### src/rtl/mem_ctrl_param.sv
`default_nettype none
// ============================================================================
// Module   : mem_ctrl_param
// Purpose  : Parametrised bridge between the core memory port and a
//            synchronous single-port RAM, plus one memory-mapped IO word.
//            Reads have priority over writes; read data is registered.
// Revision : 1.0 - initial release
// ----------------------------------------------------------------------------
// Ports:
//   clk, reset             clock / asynchronous active-high reset
//   core_addr/wdata/wmask  core byte address, write data, byte write mask
//   core_rstrb             read request strobe
//   core_rdata             registered read data (held until next read ends)
//   core_rbusy/wbusy       read / write in progress
//   ram_addr/wdata/byteena registered RAM word address, data, byte enables
//   ram_wen/ram_rden       RAM write / read enables (never both high)
//   ram_rdata              RAM read data, valid READ_LAT cycles after rden
//   io_wen/io_wdata        one-cycle IO write strobe and registered data
//   io_rdata               IO read value
//   addr_err               sticky out-of-range flag (MEMCTL_RANGE_CHECK_EN)
// Optional feature macro: MEMCTL_RANGE_CHECK_EN
// ============================================================================
module mem_ctrl_param #(
    parameter int          DATA_W   = 32,
    parameter int          ADDR_W   = 10,
    parameter int          READ_LAT = 1,
    parameter logic [31:0] IO_ADDR  = 32'h0000_0FFC
) (
    input  logic                  clk,
    input  logic                  reset,
    input  logic [31:0]           core_addr,
    input  logic [DATA_W-1:0]     core_wdata,
    input  logic [DATA_W/8-1:0]   core_wmask,
    input  logic                  core_rstrb,
    output logic [DATA_W-1:0]     core_rdata,
    output logic                  core_rbusy,
    output logic                  core_wbusy,
    output logic [ADDR_W-1:0]     ram_addr,
    output logic [DATA_W-1:0]     ram_wdata,
    output logic                  ram_wen,
    output logic                  ram_rden,
    output logic [DATA_W/8-1:0]   ram_byteena,
    input  logic [DATA_W-1:0]     ram_rdata,
    output logic                  io_wen,
    output logic [DATA_W-1:0]     io_wdata,
`ifdef MEMCTL_RANGE_CHECK_EN
    output logic                  addr_err,
`endif
    input  logic [DATA_W-1:0]     io_rdata
);

    localparam int         BE_W     = DATA_W / 8;
    localparam logic [2:0] c_lat_m1 = 3'(READ_LAT - 1);

    typedef enum logic [2:0] {
        S_IDLE    = 3'd0,
        S_RD      = 3'd1,
        S_RD_WAIT = 3'd2,
        S_WR      = 3'd3,
        S_IO_RD   = 3'd4
    } state_t;

    state_t              state_q, state_d;
    logic [2:0]          cnt_q, cnt_d;
    logic [DATA_W-1:0]   core_rdata_q, core_rdata_d;
    logic                core_rbusy_q, core_rbusy_d;
    logic                core_wbusy_q, core_wbusy_d;
    logic [ADDR_W-1:0]   ram_addr_q, ram_addr_d;
    logic [DATA_W-1:0]   ram_wdata_q, ram_wdata_d;
    logic                ram_wen_q, ram_wen_d;
    logic                ram_rden_q, ram_rden_d;
    logic [BE_W-1:0]     ram_byteena_q, ram_byteena_d;
    logic                io_wen_q, io_wen_d;
    logic [DATA_W-1:0]   io_wdata_q, io_wdata_d;

    // The IO word is matched on the word address; byte offset is don't-care.
    logic w_is_io;
    logic w_unused_addr;
    assign w_is_io       = (core_addr[31:2] == IO_ADDR[31:2]);
    assign w_unused_addr = ^core_addr[1:0];

`ifdef MEMCTL_RANGE_CHECK_EN
    // A dropped read reuses the one-cycle IO_RD slot and returns zero.
    logic w_hi;
    logic drop_q, drop_d;
    logic addr_err_q, addr_err_d;
    assign w_hi = ((core_addr >> (ADDR_W + 2)) != 32'd0);
`endif

    always_comb begin
        state_d       = state_q;
        cnt_d         = cnt_q;
        core_rdata_d  = core_rdata_q;
        ram_addr_d    = ram_addr_q;
        ram_wdata_d   = ram_wdata_q;
        ram_byteena_d = '0;
        io_wen_d      = 1'b0;
        io_wdata_d    = io_wdata_q;
`ifdef MEMCTL_RANGE_CHECK_EN
        drop_d        = drop_q;
        addr_err_d    = addr_err_q;
`endif
        case (state_q)
            S_IDLE: begin
`ifdef MEMCTL_RANGE_CHECK_EN
                drop_d = 1'b0;
`endif
                if (core_rstrb) begin
                    if (w_is_io) begin
                        state_d = S_IO_RD;
`ifdef MEMCTL_RANGE_CHECK_EN
                    end else if (w_hi) begin
                        state_d    = S_IO_RD;
                        drop_d     = 1'b1;
                        addr_err_d = 1'b1;
`endif
                    end else begin
                        state_d    = S_RD;
                        ram_addr_d = core_addr[ADDR_W+1:2];
                        cnt_d      = c_lat_m1;
                    end
                end else if (|core_wmask) begin
                    if (w_is_io) begin
                        io_wen_d   = 1'b1;
                        io_wdata_d = core_wdata;
`ifdef MEMCTL_RANGE_CHECK_EN
                    end else if (w_hi) begin
                        addr_err_d = 1'b1;
`endif
                    end else begin
                        state_d       = S_WR;
                        ram_addr_d    = core_addr[ADDR_W+1:2];
                        ram_wdata_d   = core_wdata;
                        ram_byteena_d = core_wmask;
                    end
                end
            end
            S_RD: begin
                state_d = S_RD_WAIT;
                cnt_d   = c_lat_m1;
            end
            S_RD_WAIT: begin
                // READ_LAT cycles here; RAM data is valid in the last one.
                if (cnt_q == 3'd0) begin
                    core_rdata_d = ram_rdata;
                    state_d      = S_IDLE;
                end else begin
                    cnt_d = cnt_q - 3'd1;
                end
            end
            S_WR: begin
                state_d = S_IDLE;
            end
            S_IO_RD: begin
`ifdef MEMCTL_RANGE_CHECK_EN
                core_rdata_d = drop_q ? '0 : io_rdata;
`else
                core_rdata_d = io_rdata;
`endif
                state_d = S_IDLE;
            end
            default: begin
                state_d = S_IDLE;
            end
        endcase

        // Status outputs are registered versions of the next state.
        core_rbusy_d = (state_d == S_RD) || (state_d == S_RD_WAIT) || (state_d == S_IO_RD);
        ram_rden_d   = (state_d == S_RD);
        ram_wen_d    = (state_d == S_WR);
        core_wbusy_d = (state_d == S_WR);
    end

    always_ff @(posedge clk or posedge reset) begin
        if (reset) begin
            state_q       <= S_IDLE;
            cnt_q         <= 3'd0;
            core_rdata_q  <= '0;
            core_rbusy_q  <= 1'b0;
            core_wbusy_q  <= 1'b0;
            ram_addr_q    <= '0;
            ram_wdata_q   <= '0;
            ram_wen_q     <= 1'b0;
            ram_rden_q    <= 1'b0;
            ram_byteena_q <= '0;
            io_wen_q      <= 1'b0;
            io_wdata_q    <= '0;
`ifdef MEMCTL_RANGE_CHECK_EN
            drop_q        <= 1'b0;
            addr_err_q    <= 1'b0;
`endif
        end else begin
            state_q       <= state_d;
            cnt_q         <= cnt_d;
            core_rdata_q  <= core_rdata_d;
            core_rbusy_q  <= core_rbusy_d;
            core_wbusy_q  <= core_wbusy_d;
            ram_addr_q    <= ram_addr_d;
            ram_wdata_q   <= ram_wdata_d;
            ram_wen_q     <= ram_wen_d;
            ram_rden_q    <= ram_rden_d;
            ram_byteena_q <= ram_byteena_d;
            io_wen_q      <= io_wen_d;
            io_wdata_q    <= io_wdata_d;
`ifdef MEMCTL_RANGE_CHECK_EN
            drop_q        <= drop_d;
            addr_err_q    <= addr_err_d;
`endif
        end
    end

    assign core_rdata  = core_rdata_q;
    assign core_rbusy  = core_rbusy_q;
    assign core_wbusy  = core_wbusy_q;
    assign ram_addr    = ram_addr_q;
    assign ram_wdata   = ram_wdata_q;
    assign ram_wen     = ram_wen_q;
    assign ram_rden    = ram_rden_q;
    assign ram_byteena = ram_byteena_q;
    assign io_wen      = io_wen_q;
    assign io_wdata    = io_wdata_q;
`ifdef MEMCTL_RANGE_CHECK_EN
    assign addr_err    = addr_err_q;
`endif

endmodule
`default_nettype wire

### config.mk
export PLATFORM = asap7
export DESIGN_NAME = mem_ctrl_param
export DESIGN_NICKNAME = d
export VERILOG_FILES = /design/src/rtl/mem_ctrl_param.sv
export SDC_FILE = /design/constraint.sdc
export NUM_CORES = 1
export LEC_CHECK = 0
export BUFFER_PORTS_ARGS = -buffer_cell BUFx2_ASAP7_75t_R
export CAP_MARGIN = 20
export CORE_MARGIN = 1
export CORE_UTILIZATION = 51
export CORNER = TC
export DETAILED_ROUTE_END_ITERATION = 6
export PLACE_DENSITY = 0.91
export SETUP_SLACK_MARGIN = 40.0
export SYNTH_ARGS = -nofsm -noshare
export SYNTH_HDL_FRONTEND = slang
export SYNTH_SLANG_ARGS = --single-unit
### constraint.sdc
# times in ps, capacitances in fF
create_clock -name clk -period 470 [get_ports clk]
set_clock_uncertainty 15 [all_clocks]
set_input_delay 117.5 -clock clk [delete_from_list [all_inputs] [get_ports clk]]
set_output_delay 117.5 -clock clk [all_outputs]
set_load 10 [all_outputs]
==> results.md, run 1 <==
- Commonest non-fill, non-tap cell in the layout: BUFx2
- CP Class: input port to register
- Die height: 15.01 um
- CP delay by family, top: simple AND/OR/NAND/NOR gates
- Worst EP arrival: 425 ps
- Fmax: between 2 and 3 GHz
- Core Area: about 160 um^2
- Final WS setup: ~90 ps
- Worst Path Required: 512 ps
- Max-cap violations: 0
- Sequential share of the synthesized area: 52.71%
- Status: finished, final reports clean
- Clock transition at the registers of the reported paths: 13 ps
- Gpl congestion: approximately 0.60
- Initial Util: between 50% and 60%
- Period utilization: 81.40%
- Post-CTS Resized: 0
- CTS tree: built
- PD cells: between 15000 and 20000 nW/um^2
- Avg WL per Cell: 1.932 um
- RSZ-0062 raised after global routing: false
- Ys flop type: DFFASRHQNx1
- Filler cells: a little over 800
- Vias per cell: approximately 6.4
- Peak supply drop: approximately 4.0 mV
- Crit-path max cell delay: 80 ps
- Total grt overflow: 0
- CP Max Fanout: 25
- # IOs: 250
- Netlist Area Pre-Place: 86.30 um^2
- Final min period: 382.6 ps
- Total power: 1.780 mW
- Ratio of cells with drive above 1 in the final layout: 48.41%
- IO buf count: 247
- Die ar.: 225.2 um^2
- Min-delay src: core_wmask[1]
- GRT Total Usage: 11.13%
- Placed inst area: 110.1 um^2
- Synthesized instance count: 607
- CTS buffer count: 17
- Dpl cells: between 1000 and 1500
- R2R Path Start: state_q[1]
- Cts hold-fix bufs: 0
- Setup bufs post-CTS: 0
- Post-DP HPWL: 1.537 mm
- First-pass GRT wire length: 3.230 mm
- Critical-path top delay cell: OR4x2
- CP Cell Sequence: BUFx2, OR4x1, OR5x1, OR4x2, NAND2x2, BUFx6f, OA21x2
- Number of library cell types mapped by synthesis: 27
- Root Buffer: BUFx4
- Row cnt: 47
- Startpoint Class: input port
- Final Hold Viols: 0
- H-tree levels: 4
- Syn Area/Cell: 0.1422 um^2
- Number of global-route vias before repair: 6500
- Via Count: 6812
- Slew Limit Fails: 0
- Nature of the critical path endpoint: register
- Routed wire length: 2.069 mm
- Drc violations: 0
- Final instance area: 115.0 um^2
- P_leak: 90.66 nW
- Hold Crit Class: input port to register
- Worst Path Buf+Inv: 2
- Setup TNS: 0 ps
- Slew @ Worst Pin: 184.2 ps
- Critical path launch point: core_addr[26]
- First-pass DRT Iterations: 3
- Worst-Skew Late Latency: 82 ps
- Pre-CTS setup slack: 12.62 ps
- Synth warn: 1
- Worst-case clock buffer depth: 2
- Sink Count: 120
- Die X: approximately 15 um
- Final nets: 1101
- Most frequent cells in the layout: BUFx2 (249), INVx1 (124), DFFASRHQNx1 (120), TIEHIx1 (120), OA21x2 (110)
- Asr flop ratio synth: 100.0%
- P&R area growth vs syn: 33.27%
- Largest net degree at the start of global routing: around 60
- Initial DRC Count: around 140
- Setup violators final: 0
- FF+latch count, synth: 120
- Routed Antenna Nets: 0
- Post-Layout Cell Count: 1071
- Diodes inserted: 0
- Rel. slew slack: 42.43%
==> path summary, 6_finish.rpt <==
kind                                   to  slack, ps  depth (start not counted)
max                         ram_wdata[12]         87                          7
max reg2reg                 core_rdata[8]        116                          6
min reg2reg                      cnt_q[2]         50                          1
min in group asynchronous     ram_addr[7]         54                          2
max in group asynchronous   ram_wdata[27]        266                          3
min                        ram_byteena[1]         38                          2
==> through the flow <==
step                      util, %  hold slack, ps
after global routing        69.93           33.64
after CTS                   69.93           36.43
final                       69.93           38.12
after detailed placement    66.94           49.32
after global placement      66.94           48.73
after floorplan                 -           46.57
==> where the power goes <==
group          internal, mW  leakage, nW  switching [mW]
clock network         0.196         7.01           0.121
logic                 0.377         61.6           0.617
registers             0.432         22.1          0.0365
==> worst reg2reg max path, stage delays in order, from the launching register on <==
cell and delay (ps):
DFFASRHQNx1 84, INVx1 27, AND4x1 82, BUFx3 58, AND2x2 29, OR3x1 17
OA21x2 22
==> state kept, by name, indices dropped and copies added, names as in the netlist <==
register,count
cnt_q,3
core_rbusy,1
core_rdata,32
io_wdata,32
io_wen,1
ram_addr,10
ram_byteena,4
ram_rden,1
ram_wdata,32
ram_wen,1
state_q,3
==> cell usage after synthesis, types with 7 or more instances <==
library cell  number  area (um^2)
INVx1            125        5.468
OAI21x1           32        3.732
AND2x2            68        5.949
AND3x1             8       0.6998
OR3x1             34        2.974
BUFx2             22        1.604
OA21x2           110        11.23
DFFASRHQNx1      120        45.49
BUFx6f             9        1.312
OR4x1              7       0.7144
AO21x1            45        3.937
==> area by class of cell <==
type / count / area (um^2) / share of cell area, %
flip-flops and latches: 120 / 45.49 / 39.55
multi-input cells: 324 / 31.62 / 27.50
repair buffers: 258 / 19.49 / 16.95
inverters: 125 / 5.497 / 4.779
tie cells: 120 / 5.249 / 4.564
clock buffers: 24 / 4.447 / 3.867
well taps: 94 / 2.741 / 2.383
clock inverters: 6 / 0.4666 / 0.4057
==> kinds of logic (layout without fill, tap and decap cells) <==
| group | Yosys count | in the layout | synth area share [%] |
|---|---|---|---|
| compound gates | 190 | 190 | 22.33 |
| flops | 120 | 120 | 52.71 |
| buf+inv | 162 | 413 | 10.59 |
| xor+xnor | 1 | 1 | 0.1858 |
| other cells | 1 | 120 | 0.05068 |
| simple gates | 133 | 133 | 14.12 |
==> routing by layer <==
layer  wire length [um]  global-route usage, %  vias to the layer above
M1                    -                      -                     2528
M2                  680                  24.47                     3577
M3                  933                  20.92                      581
M4                  335                  5.341                      126
M5                  121                  4.560                        0
M6                    0                      0                        0
M7                    0                      0                        -
(Power assumes the default switching activity.)
==> run 2, diff against run 1 <==
==> constraint.sdc (replaced) <==
# times in ps, capacitances in fF
create_clock -name clk -period 386 [get_ports clk]
set_clock_uncertainty 15 [all_clocks]
set_input_delay 96.5 -clock clk [delete_from_list [all_inputs] [get_ports clk]]
set_output_delay 96.5 -clock clk [all_outputs]
set_load 10 [all_outputs]
==> run 2 against run 1 <==
  * Sequential share of layout area is 0.29 points lower
  * Count of clock-buffer cells in the layout is 1 lower
  * Worst hold slack worse by 23 ps
  * Clock power is 24% higher
==> results.md, run 2 (same netlist as run 1, synthesis figures left out) <==
- Status: finished, final reports clean
- Largest net degree at the start of global routing: 62
- Routed M3 length: 914 um
- Sink Count: 120
- P_leak: 92.35 nW
- Diodes inserted: 0
- Worst Path Required: 434 ps
- Rel. slew slack: 67.93%
- Post-Layout Cell Count: 1080
- CP Cell Sequence: NAND3x1, NOR2x1, AND2x2, NAND2x2, BUFx6f, OA21x2
- GRT Total Usage: 11.21%
- Final Hold Viols: 0
- DR WL M4: 366 um
- Post-CTS Resized: 0
- Die X: 15.01 um
- First-pass GRT wire length: 3.272 mm
- Most frequent cells in the layout: BUFx2 (249), INVx1 (124), DFFASRHQNx1 (120), TIEHIx1 (120), OA21x2 (110)
- # IOs: 250
- Layout Utilization: between 70% and 80%
- Initial Util: 52.47%
- Pre-CTS setup slack: -3.310 ps
- Core Area: between 150 and 200 um^2
- CP delay by family, top: simple AND/OR/NAND/NOR gates
- Final WS setup: roughly 51 ps
- Commonest non-fill, non-tap cell in the layout: BUFx2
- Gpl congestion: 0.5781
- Critical-path top delay cell: DFFASRHQNx1
- Placed inst area: 110.8 um^2
- Crit-path max cell delay: between 80 and 90 ps
- Worst EP arrival: 383 ps
- CTS buffer count: 17
- Post-DP HPWL: around 1.6 mm
- Dpl cells: ~1000
- PD cells: 18840 nW/um^2
- IO buf count: approximately 250
- Row cnt: 47
- Final nets: 1108
- Via Count: 6918
- CP Max Fanout: 18
- Filler cells: 833
- Vias per cell: about 6.4
- Worst-case clock buffer depth: 2
- Root Buffer: BUFx4
- Period utilization: 86.83%
- Setup TNS: 0 ps
- P&R area growth vs syn: 34.26%
- CP Class: register to register
- Wl on M2: 659 um
- Routed wire length: slightly above 2 mm
- Total power: 2.182 mW
- Slew @ Worst Pin: 102.6 ps
- Setup bufs post-CTS: 0
- Hold Crit Class: input port to asynchronous set/reset pin
- Routed Antenna Nets: 0
- Setup violators final: 0
- Worst-Skew Late Latency: 81 ps
- Final instance area: 115.9 um^2
- Ratio of cells with drive above 1 in the final layout: about half
- Worst hold margin: 14.77 ps
- Total grt overflow: 0
- Number of global-route vias before repair: ~6600
- Peak supply drop: about 5.2 mV
- H-tree levels: 4
- Final min period: 335.2 ps
- Max-cap violations: 0
- Initial DRC Count: 156
- Avg WL per Cell: 1.911 um
- Cts hold-fix bufs: 0
- First-pass DRT Iterations: 2
- Nature of the critical path endpoint: register
- Reg2Reg Setup Slack: roughly 51 ps
- Worst Path Buf+Inv: 1
- Drc violations: 0
- Die height: 15.01 um
- Die ar.: 225.2 um^2
- RSZ-0062 raised after global routing: false
- DR top layer: M5
- Slew Limit Fails: 0
- CTS tree: built
- Clock transition at the registers of the reported paths: 14 ps
- Fmax: 2.984 GHz
- Startpoint Class: register
-- run 2: area by class of cell --
cell class | count | area, um^2 | share of cell area [%]
inverter | 125 | 5.497 | 4.744
tie | 120 | 5.249 | 4.530
multi-input combinational | 324 | 31.62 | 27.29
tap | 94 | 2.741 | 2.366
timing repair buffer | 265 | 20.22 | 17.45
sequential | 120 | 45.49 | 39.26
clock inverter | 9 | 0.7727 | 0.6669
clock buffer | 23 | 4.272 | 3.687
-- run 2: final timing paths --
check | from | to | depth (start not counted)
setup / recovery | state_q[1] | ram_wdata[8] | 6
hold / removal | reset | ram_wdata[2] | 2
setup reg to reg | state_q[1] | ram_wdata[8] | 6
hold reg to reg | cnt_q[2] | cnt_q[2] | 1
max in group asynchronous | reset | core_rdata[0] | 3
min in group clk | core_wmask[0] | ram_byteena[0] | 2
-- run 2: worst register-to-register path: cells and delay by family, from the launching register on --
| kind | cells | stage delay, ps |
|---|---|---|
| flops | 1 | 86 |
| buf+inv | 1 | 30 |
| simple gates | 4 | 155 |
| compound gates | 1 | 31 |
-- run 2: report_power, final --
part | total (mW) | internal, mW | switching [mW]
Clock | 0.393 | 0.235 | 0.157
Sequential | 0.571 | 0.526 | 0.0448
Combinational | 1.22 | 0.465 | 0.753
-- run 2: routing by layer --
layer  global-route usage (%)  vias up
M1                          -     2544
M2                      24.98     3578
M3                      20.27      663
M4                      6.037      133
M5                      4.651        0
M6                          0        0
M7                          0        -
==> run 3, diff against run 2 <==
--- a/config.mk
+++ b/config.mk
@@ -11,6 +11,7 @@
 export CORE_UTILIZATION = 51
 export CORNER = TC
 export DETAILED_ROUTE_END_ITERATION = 6
+export MAX_ROUTING_LAYER = M5
 export PLACE_DENSITY = 0.91
 export SETUP_SLACK_MARGIN = 40.0
 export SYNTH_ARGS = -nofsm -noshare
==> run 3 against run 2 <==
  * Sequential cell count stayed put
  * Largest power group unchanged
  * Design area rose by 0.69%
  * Critical path depth is the same
  * Sequential share of layout area shrank 0.27 points
  * Wire length rose by 1.6%
  * Highest routed layer unchanged
  * Count of clock-buffer cells in the layout decreased by 2
  * Combinational power is essentially flat
  * Via count is essentially flat
  * Worst hold slack about the same
  * Worst setup slack gained 6.7 ps
  * Sequential power about the same
==> results.md, run 3 (same netlist as run 1, synthesis figures left out) <==
- Status: finished, final reports clean
- P_leak: just over 90 nW
- Largest net degree at the start of global routing: 50
- Worst EP arrival: 388 ps
- Final nets: 1113
- Crit-path max cell delay: 80 ps
- CP Max Fanout: 28
- Hold Crit Class: input port to register
- Final instance area: 116.7 um^2
- Startpoint Class: register
- Switching share of power: 43.86%
- CTS tree: built
- Die X: about 15 um
- Setup bufs post-CTS: 0
- Cts hold-fix bufs: 0
- CTS buffer count: 17
- Routed wire length: 2.097 mm
- Layout Utilization: just over 70%
- Pre-CTS setup slack: -3.996 ps
- Gpl congestion: 0.6359
- Clock transition at the registers of the reported paths: 15 ps
- Critical-path top delay cell: DFFASRHQNx1
- Initial Util: 52.47%
- Row cnt: 47
- Die height: 15.01 um
- Peak supply drop: around 5.7 mV
- Core Area: 164.5 um^2
- Slew Limit Fails: 0
- Reg2Reg Setup Slack: 58 ps
- P_int: 1.238 mW
- CP Cell Sequence: NAND3x1, NOR2x1, AND2x2, BUFx3, AO21x1, OA21x2
- Fmax: around 3.0 GHz
- First-pass GRT wire length: 3.312 mm
- Power share of the sequential group: roughly a quarter
- Power share of the combinational group: 55.7%
- Slew @ Worst Pin: ~150 ps
- Placed inst area: 110.8 um^2
- Routed Antenna Nets: 0
- Max-cap violations: 0
- Commonest non-fill, non-tap cell in the layout: BUFx2
- Clock share of power: 18.4%
- Final Hold Viols: 0
- Post-DP HPWL: about 1.6 mm
- Initial DRC Count: 154
- IO buf count: 247
- Sink Count: 120
- Number of global-route vias before repair: 6610
- Nature of the critical path endpoint: register
- Period utilization: 85.10%
- First-pass DRT Iterations: 4
- CP Class: register to register
- Final WS setup: approximately 58 ps
- Final min period: 328.5 ps
- Filler cells: 813
- Total power: ~2.2 mW
- PD cells: 18910 nW/um^2
- Ratio of cells with drive above 1 in the final layout: 49.14%
- Post-CTS Resized: 0
- RSZ-0062 raised after global routing: false
- Via Count: between 6000 and 7000
- Worst-case clock buffer depth: 2
- Avg WL per Cell: 1.933 um
- Total grt overflow: 0
- Root Buffer: BUFx4
- P&R area growth vs syn: 35.19%
- Vias per cell: 6.371
- H-tree levels: 4
- Die ar.: around 230 um^2
- Most frequent cells in the layout: BUFx2 (247), INVx1 (124), DFFASRHQNx1 (120), TIEHIx1 (120), OA21x2 (110)
- Diodes inserted: 0
- Worst Path Required: 445 ps
- Reg area: 45.49 um^2
- Multi-input gate area: 31.62 um^2
- Setup violators final: 0
- Drc violations: 0
- Rel. slew slack: 52.62%
- Net Sw Power: approximately 0.97 mW
- GRT Total Usage: 14.94%
- # IOs: between 200 and 300
- Worst-Skew Late Latency: 83 ps
-- run 3: cell types whose count changed in the layout (fill, tap and decap cells not counted), sizes merged --
cell,before,now
INV,134,135
CKINVDC,0,1
BUF,288,291
-- run 3: worst max-delay path: cells and delay by family (launching register included) --
family                 cells  cell delay [ps]
AO/OA/AOI/OAI              2               56
buffers and inverters      1               43
flip-flops                 1               80
AND/OR/NAND/NOR            3              117
-- run 3: path summary, 6_finish.rpt --
path | endpoint | cells after the start | from
worst max-delay path | ram_wdata[20] | 6 | state_q[1]
worst min register to register | cnt_q[2] | 1 | cnt_q[2]
max in group asynchronous | core_rdata[20] | 3 | reset
min in group asynchronous | ram_wdata[2] | 2 | reset
worst min-delay path | ram_byteena[0] | 2 | core_wmask[0]
worst max register to register | ram_wdata[20] | 6 | state_q[1]
-- run 3: final cells by class --
cell class | count | area share [%]
clock buffers | 21 | 3.587
well taps | 94 | 2.349
multi-input cells | 324 | 27.11
tie cells | 120 | 4.499
repair buffers | 270 | 17.71
inverters | 125 | 4.711
flip-flops and latches | 120 | 38.99
clock inverters | 11 | 1.050
-- run 3: per-stage QoR --
stage                     std cells  hold slack (ps)  setup TNS (ps)
after floorplan                 726            46.57               0
after global placement         1048            50.14               0
after detailed placement       1048            51.55          -35.78
after CTS                      1080            12.35               0
after global routing           1085            8.656               0
final                          1085            14.79               0
-- run 3: metal layers --
metal / wire length, um / global-route usage [%]
M7: 0 / -
M6: 0 / -
M5: 117 / 4.035
M4: 340 / 6.228
M3: 943 / 21.29
M2: 696 / 25.37
-- run 3: power by group through the flow --
stage	clock (mW)	combinational, mW	sequential (mW)
5_1_grt	0.423	1.27	0.575
3_5_place_dp	0	1.21	0.579
2_1_floorplan	0	1.02	0.571
3_3_place_gp	0	1.20	0.576
4_1_cts	0.410	1.22	0.571
6_report	0.406	1.23	0.570
